$ cat config.mk
export PLATFORM = asap7
export DESIGN_NAME = uart_rx_ctrl
export DESIGN_NICKNAME = d
export VERILOG_FILES = /design/src/rtl/uart_pkg.sv /design/src/rtl/uart_rx_fifo.sv /design/src/rtl/uart_rx_ctrl.sv
export SDC_FILE = /design/constraint.sdc
export NUM_CORES = 1
export LEC_CHECK = 0
export BUFFER_PORTS_ARGS = -buffer_cell BUFx2_ASAP7_75t_R
export CAP_MARGIN = 20
export CORE_ASPECT_RATIO = 0.75
export CORE_UTILIZATION = 60
export CORNER = BC
export CTS_CLUSTER_DIAMETER = 25
export DETAILED_ROUTE_END_ITERATION = 10
export PLACE_DENSITY_LB_ADDON = 0.1
export SLEW_MARGIN = 30
export SYNTH_ARGS = -nofsm -noshare
export SYNTH_HDL_FRONTEND = slang
export SYNTH_SLANG_ARGS = --single-unit
export TNS_END_PERCENT = 20
$ cat constraint.sdc
# times in ps, capacitances in fF
create_clock -name clk -period 650 [get_ports clk]
set_clock_uncertainty 5 [all_clocks]
set_input_delay 130 -clock clk [delete_from_list [all_inputs] [get_ports clk]]
set_output_delay 130 -clock clk [all_outputs]
set_load 3 [all_outputs]
$ cat src/rtl/uart_pkg.sv
// Shared definitions for the UART receive path: FSM state encoding and line constants.
// Combinational definitions only; no latency or backpressure of its own.
package uart_pkg;

   typedef enum logic [2:0] {
      ST_IDLE   = 3'd0,
      ST_START  = 3'd1,
      ST_DATA   = 3'd2,
      ST_PARITY = 3'd3,
      ST_STOP   = 3'd4,
      ST_BREAK  = 3'd5
   } rx_state_t;

   localparam int   OVERSAMPLE_DEF = 16;
   localparam logic LINE_IDLE      = 1'b1;

endpackage

$ cat src/rtl/uart_rx_fifo.sv
// First-word fall-through byte buffer; rdata shows the head entry while not empty, push-to-visible is 1 clock.
// Backpressure: a push into a full FIFO is dropped unless a pop happens in the same cycle.
module uart_rx_fifo #(
   parameter int WIDTH = 8,
   parameter int DEPTH = 4
) (
   input  logic             clk,
   input  logic             rst,
   input  logic             push,
   input  logic             pop,
   input  logic [WIDTH-1:0] wdata,
   output logic [WIDTH-1:0] rdata,
   output logic             full,
   output logic             empty
);

   localparam int AW = $clog2(DEPTH);
   localparam logic [AW:0] FULL_CNT = (AW+1)'(DEPTH);

   logic [WIDTH-1:0] mem_q [DEPTH];
   logic [AW-1:0]    wptr_q, rptr_q;
   logic [AW:0]      cnt_q;
   logic             do_push, do_pop;

   assign empty   = (cnt_q == '0);
   assign full    = (cnt_q == FULL_CNT);
   assign do_pop  = pop & ~empty;
   assign do_push = push & (~full | do_pop);
   // Gate the head so the output is a clean zero whenever nothing is buffered.
   assign rdata   = empty ? '0 : mem_q[rptr_q];

   always_ff @(posedge clk or posedge rst) begin
      if (rst) begin
         wptr_q <= '0;
         rptr_q <= '0;
         cnt_q  <= '0;
      end else begin
         if (do_push) wptr_q <= wptr_q + 1'b1;
         if (do_pop)  rptr_q <= rptr_q + 1'b1;
         case ({do_push, do_pop})
            2'b10:   cnt_q <= cnt_q + 1'b1;
            2'b01:   cnt_q <= cnt_q - 1'b1;
            default: cnt_q <= cnt_q;
         endcase
      end
   end

   always_ff @(posedge clk) begin
      if (do_push) mem_q[wptr_q] <= wdata;
   end

endmodule

$ cat src/rtl/uart_rx_ctrl.sv
// UART receiver: sync + 16x oversampling + bit FSM + FWFT byte FIFO; m_valid rises 1 clock after the stop sample.
// Backpressure via m_ready; a good byte arriving to a full FIFO is dropped with overrun_err. Parity via UART_RX_PARITY_EN.
module uart_rx_ctrl
   import uart_pkg::*;
#(
   parameter int CLK_DIV    = 27,
   parameter int OVERSAMPLE = OVERSAMPLE_DEF,
   parameter int FIFO_DEPTH = 4
) (
   input  logic       clk,
   input  logic       rst,
   input  logic       uart_rx,
   input  logic       en,
   input  logic       err_clr,
   output logic [7:0] m_data,
   output logic       m_valid,
   input  logic       m_ready,
   output logic       rx_busy,
   output logic       framing_err,
   output logic       overrun_err,
   output logic       parity_err
);

   localparam int DIV_W = (CLK_DIV > 1) ? $clog2(CLK_DIV) : 1;
   localparam int TC_W  = $clog2(OVERSAMPLE);
   localparam logic [DIV_W-1:0] DIV_LAST = DIV_W'(CLK_DIV - 1);
   localparam logic [TC_W-1:0]  TC_HALF  = TC_W'(OVERSAMPLE / 2 - 1);
   localparam logic [TC_W-1:0]  TC_LAST  = TC_W'(OVERSAMPLE - 1);

   logic             sync1_q, sync2_q, rxs;
   logic [DIV_W-1:0] div_q, div_d;
   logic             tick;
   rx_state_t        state_q, state_d;
   logic [TC_W-1:0]  tcnt_q, tcnt_d;
   logic [2:0]       bidx_q, bidx_d;
   logic [7:0]       shift_q, shift_d;
   logic             fe_q, fe_d, oe_q, oe_d;
   logic             set_fe, set_oe;
   logic             push, pop, fifo_full, fifo_empty, frame_ok;

   always_ff @(posedge clk or posedge rst) begin
      if (rst) begin
         sync1_q <= LINE_IDLE;
         sync2_q <= LINE_IDLE;
      end else begin
         sync1_q <= uart_rx;
         sync2_q <= sync1_q;
      end
   end
   assign rxs = sync2_q;

   assign tick  = (div_q == DIV_LAST);
   assign div_d = tick ? '0 : div_q + 1'b1;

`ifdef UART_RX_PARITY_EN
   logic par_bad_q, par_bad_d, set_pe, pe_q, pe_d;
   assign frame_ok   = ~par_bad_q;
   assign pe_d       = set_pe | (pe_q & ~err_clr);
   assign parity_err = pe_q;
`else
   assign frame_ok   = 1'b1;
   assign parity_err = 1'b0;
`endif

   always_comb begin
      state_d = state_q;
      tcnt_d  = tcnt_q;
      bidx_d  = bidx_q;
      shift_d = shift_q;
      push    = 1'b0;
      set_fe  = 1'b0;
      set_oe  = 1'b0;
`ifdef UART_RX_PARITY_EN
      par_bad_d = par_bad_q;
      set_pe    = 1'b0;
`endif
      if (!en) begin
         state_d = ST_IDLE;
      end else if (tick) begin
         case (state_q)
            ST_IDLE: begin
               if (!rxs) begin
                  state_d = ST_START;
                  tcnt_d  = '0;
               end
            end
            ST_START: begin
               if (tcnt_q == TC_HALF) begin
                  tcnt_d  = '0;
                  bidx_d  = '0;
                  state_d = rxs ? ST_IDLE : ST_DATA;
               end else begin
                  tcnt_d = tcnt_q + 1'b1;
               end
            end
            ST_DATA: begin
               if (tcnt_q == TC_LAST) begin
                  shift_d[bidx_q] = rxs;
                  tcnt_d = '0;
                  bidx_d = bidx_q + 3'd1;
                  if (bidx_q == 3'd7) begin
`ifdef UART_RX_PARITY_EN
                     state_d = ST_PARITY;
`else
                     state_d = ST_STOP;
`endif
                  end
               end else begin
                  tcnt_d = tcnt_q + 1'b1;
               end
            end
`ifdef UART_RX_PARITY_EN
            ST_PARITY: begin
               if (tcnt_q == TC_LAST) begin
                  tcnt_d    = '0;
                  state_d   = ST_STOP;
                  par_bad_d = ^{shift_q, rxs};
                  set_pe    = par_bad_d;
               end else begin
                  tcnt_d = tcnt_q + 1'b1;
               end
            end
`endif
            ST_STOP: begin
               if (tcnt_q == TC_LAST) begin
                  tcnt_d = '0;
                  if (rxs) begin
                     state_d = ST_IDLE;
                     if (frame_ok) begin
                        if (fifo_full && !pop) set_oe = 1'b1;
                        else                   push   = 1'b1;
                     end
                  end else begin
                     set_fe  = 1'b1;
                     state_d = ST_BREAK;
                  end
               end else begin
                  tcnt_d = tcnt_q + 1'b1;
               end
            end
            // Held-low line after a bad stop must go high before a new start is armed.
            ST_BREAK: begin
               if (rxs) state_d = ST_IDLE;
            end
            default: state_d = ST_IDLE;
         endcase
      end
   end

   assign fe_d = set_fe | (fe_q & ~err_clr);
   assign oe_d = set_oe | (oe_q & ~err_clr);

   always_ff @(posedge clk or posedge rst) begin
      if (rst) begin
         div_q   <= '0;
         state_q <= ST_IDLE;
         tcnt_q  <= '0;
         bidx_q  <= '0;
         shift_q <= '0;
         fe_q    <= 1'b0;
         oe_q    <= 1'b0;
      end else begin
         div_q   <= div_d;
         state_q <= state_d;
         tcnt_q  <= tcnt_d;
         bidx_q  <= bidx_d;
         shift_q <= shift_d;
         fe_q    <= fe_d;
         oe_q    <= oe_d;
      end
   end

`ifdef UART_RX_PARITY_EN
   always_ff @(posedge clk or posedge rst) begin
      if (rst) begin
         par_bad_q <= 1'b0;
         pe_q      <= 1'b0;
      end else begin
         par_bad_q <= par_bad_d;
         pe_q      <= pe_d;
      end
   end
`endif

   assign pop         = m_valid & m_ready;
   assign m_valid     = ~fifo_empty;
   assign rx_busy     = (state_q != ST_IDLE);
   assign framing_err = fe_q;
   assign overrun_err = oe_q;

   uart_rx_fifo #(
      .WIDTH (8),
      .DEPTH (FIFO_DEPTH)
   ) u_fifo (
      .clk   (clk),
      .rst   (rst),
      .push  (push),
      .pop   (pop),
      .wdata (shift_q),
      .rdata (m_data),
      .full  (fifo_full),
      .empty (fifo_empty)
   );

endmodule

; Word level (Yosys, flattened, before mapping)
; Memories as Yosys holds them, arrays and structs flattened.
; Cells that the tools add are included.
[word_totals]
regBits = 34
ram_bits = 32
in_bits = 6
output_inout_bits = 13
word_cells = 111
mem_count = 1
[classes]
add_sub_neg = 7
n_lt_le_gt_ge = 2
n_eq_ne = 21
muxes = 43
bitwise_logic = 11
reduce_logical = 14
[mem_list]
columns = name, words, word_bits, rd, rd_clocked_by_memory_dff, wr, line
row1 = u_fifo.mem_q, 4, 8, 1, 0, 1, uart_rx_fifo.sv:20  ; logic [WIDTH-1:0] mem_q [DEPTH];
[ops]
columns = op, n
row1 = two-way mux 3 bit, 11
row2 = two-way mux 1 bit, 20
row3 = "!= test 3 bit, second input constant", 6
row4 = one-hot mux 3 bit (5 select lines), 1
row5 = "== test 3 bit, second input constant", 4
row6 = two-way mux 4 bit, 3
row7 = one-hot mux 3 bit (2 select lines), 2
row8 = one-hot mux 4 bit (3 select lines), 1
row9 = bitwise mux 8 bit, 1
row10 = two-way mux 8 bit, 1
row11 = AND reduction 4 bit, 2
row12 = AND reduction 7 bit, 1
row13 = "adder 3 x 1 -> 3 bit, second input constant", 2
row14 = zero test 3 bit, 2
row15 = "!= test 2 bit, second input constant", 3
row16 = nonzero test 3 bit, 2
row17 = "adder 5 x 1 -> 5 bit, second input constant", 1
row18 = AND 1 bit, 5
row19 = "== test 5 bit, second input constant", 1
row20 = two-way mux 5 bit, 1
row21 = AND reduction 5 bit, 1
row22 = "adder 2 x 1 -> 2 bit, second input constant", 2
row23 = "adder 4 x 1 -> 4 bit, second input constant", 1
row24 = "== test 4 x 3 -> 1 bit, second input constant", 1
row25 = other kinds (17), 23

; Logic depth before layout (Yosys ltp)
; Gate-level depths: netlist (run 1).
[logic_depth]
depth_word = 14
depth_mapped = 8
ltp_nobuf = 5

; Hierarchy
; Synthesis (run 1) repeated with hierarchy kept, for this count alone.
[unflattened]
hier_cells = 408
hier_area_um2 = 53.188
[modules_own_cells]
columns = mod, instances, cells_each, area_per_inst_um2, seq_area_each_um2
row1 = uart_rx_fifo, 1, 222, 28.781, 11.985
row2 = uart_rx_ctrl, 1, 186, 24.407, 10.235

; Least setup slack after synthesis (run 1)
; OpenSTA, ideal clock, no wires.
[synth_timing]
path_type = in2reg
from = input port en
to = memory u_fifo.mem_q[1][1]
setup_time_ps = 15.1
t_arrival_ps = 275.7
t_required_ps = 629.9
path_slack_ps = 354.3
cell_stages = 7
path_buffers = 2
path_cell_list = INVx1 -> OR5x2 -> BUFx6f -> OR5x1 -> BUFx6f -> NAND2x1 -> OA21x2
[synth_via]
elab_chain_len = 4
[synth_rtl]
columns = element, line
row1 = start: declaration, uart_rx_ctrl.sv:13  ; input logic en,
row2 = two-way mux 1 bit, uart_rx_ctrl.sv:77  ; if (!en) begin
row3 = AND 1 bit, uart_rx_fifo.sv:28  ; assign do_push = push & (~full | do_pop);
row4 = two-way mux 1 bit, uart_rx_fifo.sv:49  ; if (do_push) mem_q[wptr_q] <= wdata;
row5 = two-way mux 1 bit (implied by the code), uart_rx_fifo.sv:49
row6 = end: declaration, uart_rx_fifo.sv:20
; No other way between the ends.

; Worst setup path after layout (run 1)
[layout_timing]
from = register u_fifo.rptr_q[0]
to = output port m_data[7]
[layout_via]
elab_chain_len = 2
[layout_rtl]
columns = element, line
row1 = start: declaration, uart_rx_fifo.sv:21  ; logic [AW-1:0] wptr_q, rptr_q;
row2 = start signal: assignment, uart_rx_fifo.sv:39  ; if (do_pop) rptr_q <= rptr_q + 1'b1;
row3 = memory (4 x 8 bit), --
row4 = two-way mux 8 bit, uart_rx_fifo.sv:30  ; assign rdata = empty ? '0 : mem_q[rptr_q];
row5 = end: declaration, uart_rx_ctrl.sv:15  ; output logic [7:0] m_data,
; No other way between the ends.

==> metrics.md, run 1 <==
| Metric | Value |
|---|---|
| Area grow syn2layout | 8.04% |
| Setup bufs post-CTS | 0 |
| Fin Hold WS | around 29 ps |
| Total grt overflow | 0 |
| Worst-path fanout max | 34 |
| Hold Crit Class | reg2reg |
| Final Cycle Share | between 60% and 70% |
| Vias per inst | 7.10 |
| Syn Std Cell Area | about 52 um2 |
| Pin count of the biggest net entering global routing | 35 |
| Top cell type by total area after synthesis | DFFASRHQNx1 |
| Total track usage | about 8.6% |
| Ant. Diodes | 0 |
| Startpoint types | flip-flop |
| CTS resizes | 0 |
| WL/cell | around 1.7 um |
| Worst-path clk slew | roughly 15 ps |
| Die area | ~130 um2 |
| CORE AREA | between 80 and 90 um2 |
| Status | complete, no violations |
| Seq/Total Area, Yosys | between 40% and 50% |
| Setup TNS | 0 ps |
| CTS Sinks | 66 |
| Inst Count DP | just under 500 |
| Reg2reg start | tcnt_q[0]$_DFFE_PP0P_ |
| Asr flop ratio synth | 51.5% |
| Cells after synthesis | about 400 |
| Row count | 29 |
| P_leak | a little over 0.03 uW |
| First-pass GRT wire length | 1.42 mm |
| Final #Nets | ~440 |
| Worst-margin pin slew | between 200 and 250 ps |
| CTS buffer count | 9 |
| Worst VDD drop | roughly 0.0031 V |
| Rel. slew slack | roughly a third |
| Mean post-synth cell area | approximately 0.13 um2 |
| Max Fclk | between 2 and 3 GHz |
| DRT antenna net count | 0 |
| Pre-antenna DRT Iters | 4 |
| Yosys warning total | 1 |
| Worst Setup End Kind | output pin |
| WS Path Type | reg2out |
| Yosys cell types | 40 |
| Max-cap violations | 0 |
| Routed via count | 3,544 |
| R2R Setup Slk | 383 ps |
| Chip Width | 12.8 um |
| Die Y | 10.1 um |
| Power per cell area | 7260 mW/mm2 |
| Required time worst endpoint | 515 ps |
| # port buffers | 17 |
| Clk buf depth | 2 |
| Final count of negative-setup-slack endpoints | 0 |
| Final min period | 397 ps |
| Yosys reg bits | 66 |
| RSZ-0062 raised after global routing | no |
| Worst skew pair latency | about 46 ps |
| # IOs | 19 |
| Total power | between 400 and 500 uW |
| Worst R2R Path Depth | 5 |
| Final wirelength | 855 um |
| Starting DRT DRC Count | 102 |
| Initial Util | between 60% and 70% |
| Vias in the first global route | between 3k and 4k |
| Ys flop type | DFFASRHQNx1 |
| Synth top area cells | DFFASRHQNx1, DFFHQNx1, NAND2x1 |
| Share of the synthesized area in the top cell type | about 25% |
| Hold depth | 1 |
| Clock root cell | BUFx4 |
| Arrival time worst endpoint | 262 ps |
| Hold endpoint | rxs$_DFF_PP1_ |
| Share of cells above drive strength 1 | 32.2% |
| TritonCTS clock tree | built |
| Hold Violations, Final | 0 |
| H-tree depth | 3 |
| Critical hold path startpoint | sync1_q$_DFF_PP1_ |
| Hold-fix buffers, CTS | 0 |
| Detail Placement HPWL | 622 um |
| Non-filler cells, final | 499 |
| Placer Congestion | 0.567 |
| Max-slew violation count | 0 |
| RR Endpoint | u_fifo.mem_q[2][1]$_DFFE_PP_ |
| # DRC | 0 |
sequential cells by signal (all words and copies together) (netlist names):
name / count
u_fifo.mem_q: 32
shift_q: 8
state_q: 3
sync1_q: 1
overrun_err: 1
rxs: 1
tcnt_q: 4
bidx_q: 3
u_fifo.cnt_q: 3
u_fifo.wptr_q: 2
div_q: 5
u_fifo.rptr_q: 2
framing_err: 1
cell families after synthesis:
group / after synthesis / synth area share [%]
xor gates and xnor gates: 9 / 2.76
adders and majority gates: 1 / 0.251
AOI/OAI and AO/OA: 106 / 21.7
other: 2 / 0.168
DFF: 66 / 42.5
buffers and inverters: 75 / 8.24
and+or+nand+nor: 136 / 24.4
critical path, cell delays in order, from the launching register on:
cell,delay (ps)
DFFASRHQNx1,119
NAND2x1,33
OA211x2,24
OA21x2,17
BUFx2,16
layout by cell type (no fill, tap or decap), types with 2 or more instances in the layout:
cell and count:
AND2x2 5, AND3x1 9, AND4x1 5, AND5x1 3, AO21x1 16, AO32x1 3
AOI21x1 3, BUFx2 22, BUFx4 9, BUFx4f 2, BUFx6f 2, DFFASRHQNx1 34
DFFHQNx1 32, INVx1 53, NAND2x1 59, NOR2x1 15, OA211x2 22, OA21x2 50
OAI21x1 6, OR2x2 7, OR3x1 9, OR3x2 4, OR4x1 6, OR4x2 3
OR5x1 6, TIEHIx1 34, XNOR2x2 7, XOR2x2 2
layout make-up:
class | count | area, um2
Timing Repair Buffer | 19 | 1.53
Inverter | 53 | 2.32
Multi-Input combinational cell | 252 | 25.6
Fill cell | 477 | 27.7
Sequential cell | 66 | 22.2
Clock buffer | 16 | 1.52
Tap cell | 58 | 1.69
Tie cell | 35 | 1.53
metal layers:
metal | GRT usage, % | up-vias | routed length (um)
M7 | 0 | - | 0
M6 | 0 | 0 | 0
M5 | 2.60 | 0 | 19
M4 | 3.05 | 24 | 82
M3 | 14.9 | 196 | 379
M2 | 21.9 | 1937 | 373
M1 | - | 1387 | -
synthesized netlist by cell type, drive strengths merged (2+ instances only):
| cell | instances |
|---|---|
| AND3 | 9 |
| OR3 | 14 |
| XOR2 | 2 |
| OA211 | 22 |
| OR4 | 9 |
| AOI21 | 3 |
| AND4 | 6 |
| AO21 | 17 |
| AO32 | 3 |
| AND5 | 3 |
| OR2 | 7 |
| OAI21 | 6 |
| NOR2 | 15 |
| AND2 | 5 |
| OR5 | 7 |
| BUF | 22 |
| XNOR2 | 7 |
| DFFASRHQN | 34 |
| NAND2 | 59 |
| DFFHQN | 32 |
| OA21 | 50 |
| INV | 53 |
per-stage QoR:
| stage | setup slack [ps] | instance area, um2 | utilization, % |
|---|---|---|---|
| 2_1_floorplan | 354 | 53.7 | - |
| 3_3_place_gp | 309 | 54.6 | 64.9 |
| 3_5_place_dp | 307 | 54.6 | 64.9 |
| 4_1_cts | 256 | 56.1 | 66.7 |
| 5_1_grt | 243 | 56.4 | 67.1 |
| 6_report | 253 | 56.4 | 67.1 |
worst max-delay path by stage:
stage,from,end,cells after the start
floorplan,en,u_fifo.mem_q[1][1]$_DFFE_PP_,7
global placement,u_fifo.rptr_q[0]$_DFFE_PP0P_,m_data[7],4
detailed placement,u_fifo.rptr_q[0]$_DFFE_PP0P_,m_data[3],4
CTS,u_fifo.rptr_q[0]$_DFFE_PP0P_,m_data[3],4
global route,u_fifo.rptr_q[0]$_DFFE_PP0P_,m_data[3],4
finish,u_fifo.rptr_q[0]$_DFFE_PP0P_,m_data[7],4
where the power goes:
part	switching (uW)	total [uW]	internal, uW	leakage, uW
Clock	49.9	99.9	50.0	0.00108
Sequential	27.5	170	142	0.00861
Combinational	57.4	140	83.0	0.0208
Total	135	410	275	0.0305
Power figures use the tool's default switching activity.
==> inputs of run 2 (changes only) <==
Clock period 650 ps to 400 ps, I/O delays scaled along.
==> metrics.md, run 2 (same netlist as run 1, synthesis figures left out) <==
| Metric | Value |
|---|---|
| Max reg flops | 32 (unchanged) |
| Vias per inst | 7.24 (+1.9%) |
| Worst-path clk slew | 16 ps (+2 ps) |
| Required time worst endpoint | 315 ps (-200 ps) |
| Clk buf depth | 2 (unchanged) |
| Most common cell after layout, fill and taps aside | NAND2x1 |
| # fillers | 431 (-9.6%) |
| Detail Placement HPWL | 668 um (+7.4%) |
| Clock root cell | BUFx4 |
| Seq pwr share | 36.2% (-5.2 points) |
| Reg area | 22.2 um2 (unchanged) |
| Max-slew violation count | 0 (unchanged) |
| Total track usage | 9.17% (+0.56 points) |
| Final Cycle Share | between 70 and 80% |
| TritonCTS clock tree | built |
| Final #Nets | 442 (unchanged) |
| Hold Violations, Final | 0 (unchanged) |
| Max-cap violations | 0 (unchanged) |
| CORE AREA | 84.1 um2 (unchanged) |
| CTS buffer count | 9 (unchanged) |
| Pre-antenna DRT Iters | 4 (unchanged) |
| Switching Fraction | 33.2% (+0.28 points) |
| WL/cell | 1.86 um (+8.5%) |
| Final wirelength | 928 um (+8.5%) |
| Ant. Diodes | 0 (unchanged) |
| Worst-margin pin slew | 132 ps (-76.4 ps) |
| Setup bufs post-CTS | 0 (unchanged) |
| Row count | 29 (unchanged) |
| Die Y | 10.1 um (unchanged) |
| Power per cell area | 12,300 mW/mm2 (+70%) |
| Pin count of the biggest net entering global routing | 35 (unchanged) |
| Hold-fix buffers, CTS | 0 (unchanged) |
| Most frequent cells in the layout | NAND2x1, INVx1, OA21x2, DFFASRHQNx1, TIEHIx1 |
| Worst-path fanout max | 10 (-71%) |
| Total grt overflow | 0 (unchanged) |
| Die area | 129 um2 (unchanged) |
| Starting DRT DRC Count | 72 (-29%) |
| # port buffers | 17 (unchanged) |
| CTS resizes | 0 (unchanged) |
| # IOs | 19 (unchanged) |
| # DRC | 0 (unchanged) |
| Final count of negative-setup-slack endpoints | 0 (unchanged) |
| DRT antenna net count | 0 (unchanged) |
| Arrival time worst endpoint | 217 ps (-45 ps) |
| Final min period | approximately 300 ps |
| Startpoint types | flip-flop |
| Max Fclk | roughly 3.3 GHz |
| Fin Hold WS | 26.5 ps (-2.23 ps) |
| Clock power share | 27.9% (+3.5 points) |
| Biggest regs | u_fifo.mem_q x32, shift_q x8, div_q x5 |
| Share of cells above drive strength 1 | 32.2% (unchanged) |
| Worst skew pair latency | 46 ps (about the same) |
| Setup TNS | 0 ps (unchanged) |
| Sw power | 232 uW (+72%) |
| WS Path Type | reg2out |
| Combinational share of power | 35.9% (+1.6 points) |
| Area grow syn2layout | 8.43% |
| P_leak | 0.0307 uW (+0.82%) |
| Rel. slew slack | 58.8% (+24 points) |
| Total power | 699 uW (+70%) |
| Vias in the first global route | 3,272 (+6.2%) |
| Worst VDD drop | 0.00510 V (+62%) |
| Chip Width | 12.8 um (unchanged) |
| Largest Register | u_fifo.mem_q |
| Initial Util | 62.1% (unchanged) |
| Internal | 467 uW (+70%) |
| Worst Setup End Kind | output pin |
| First-pass GRT wire length | 1.52 mm (+6.7%) |
| CTS Sinks | 66 (unchanged) |
| Routed via count | 3,611 (+1.9%) |
| Hold Crit Class | in2reg |
| Multi-input gate area | 25.6 um2 (unchanged) |
| H-tree depth | 3 (unchanged) |
| RSZ-0062 raised after global routing | no |
| Status | complete, no violations |
| Placer Congestion | 0.603 (+6.2%) |
## run 2: cell types whose count changed in the layout (fill, tap and decap cells not counted), sizes merged
cell  delta
INV      +2
BUF      -2
## run 2: path summary, 6_finish.rpt
path	from	to	slack [ps]	cells past startpoint
max in group asynchronous	rst	tcnt_q[2]$_DFFE_PP0P_	264	3
hold / removal	uart_rx	sync1_q$_DFF_PP1_	26	1
min in group asynchronous	rst	overrun_err$_DFF_PP0_	59	2
setup / recovery	u_fifo.rptr_q[1]$_DFFE_PP0P_	m_data[6]	98	4
hold reg to reg	sync1_q$_DFF_PP1_	rxs$_DFF_PP1_	27	1
setup reg to reg	tcnt_q[0]$_DFFE_PP0P_	u_fifo.mem_q[0][2]$_DFFE_PP_	134	5
## run 2: layout make-up
cell class              instances  share of cell area [%]
clock buffers                  14                    2.99
tie cells                      35                    2.70
clock inverters                 2                   0.257
multi-input cells             252                    45.2
inverters                      53                    4.09
well taps                      58                    2.99
flip-flops and latches         66                    39.2
repair buffers                 19                    2.50
## run 2: power by group through the flow
stage               combinational [uW]  sequential [uW]  clock (uW)
floorplan                          222              247           0
global placement                   249              258           0
detailed placement                 251              259           0
CTS                                251              253         196
global route                       260              254         203
finish                             251              253         195
## run 2: through the flow
stage          setup slack [ps]  cell area, um2  cells  utilization [%]
3_5_place_dp                112            54.8    483             65.1
3_3_place_gp                116            54.8    483             65.1
6_report                   97.9            56.6    499             67.3
4_1_cts                    98.2            56.6    499             67.3
5_1_grt                    89.6            56.6    499             67.3
2_1_floorplan               154            53.7    428                -
## run 2: layer usage
layer	wire, um	up-vias	part of all wire, %	track usage, %
M7	0	-	0	0
M2	387	1971	42	22.6
M1	-	1387	-	-
M6	0	0	0	0
M3	418	226	45	16.6
M4	98	27	11	3.01
M5	23	0	2.5	2.80
## run 2: worst max-delay path: stages (launching register included)
cell	delay, ps
DFFASRHQNx1	65
INVx1	31
OA211x2	39
OA21x2	17
BUFx2	16
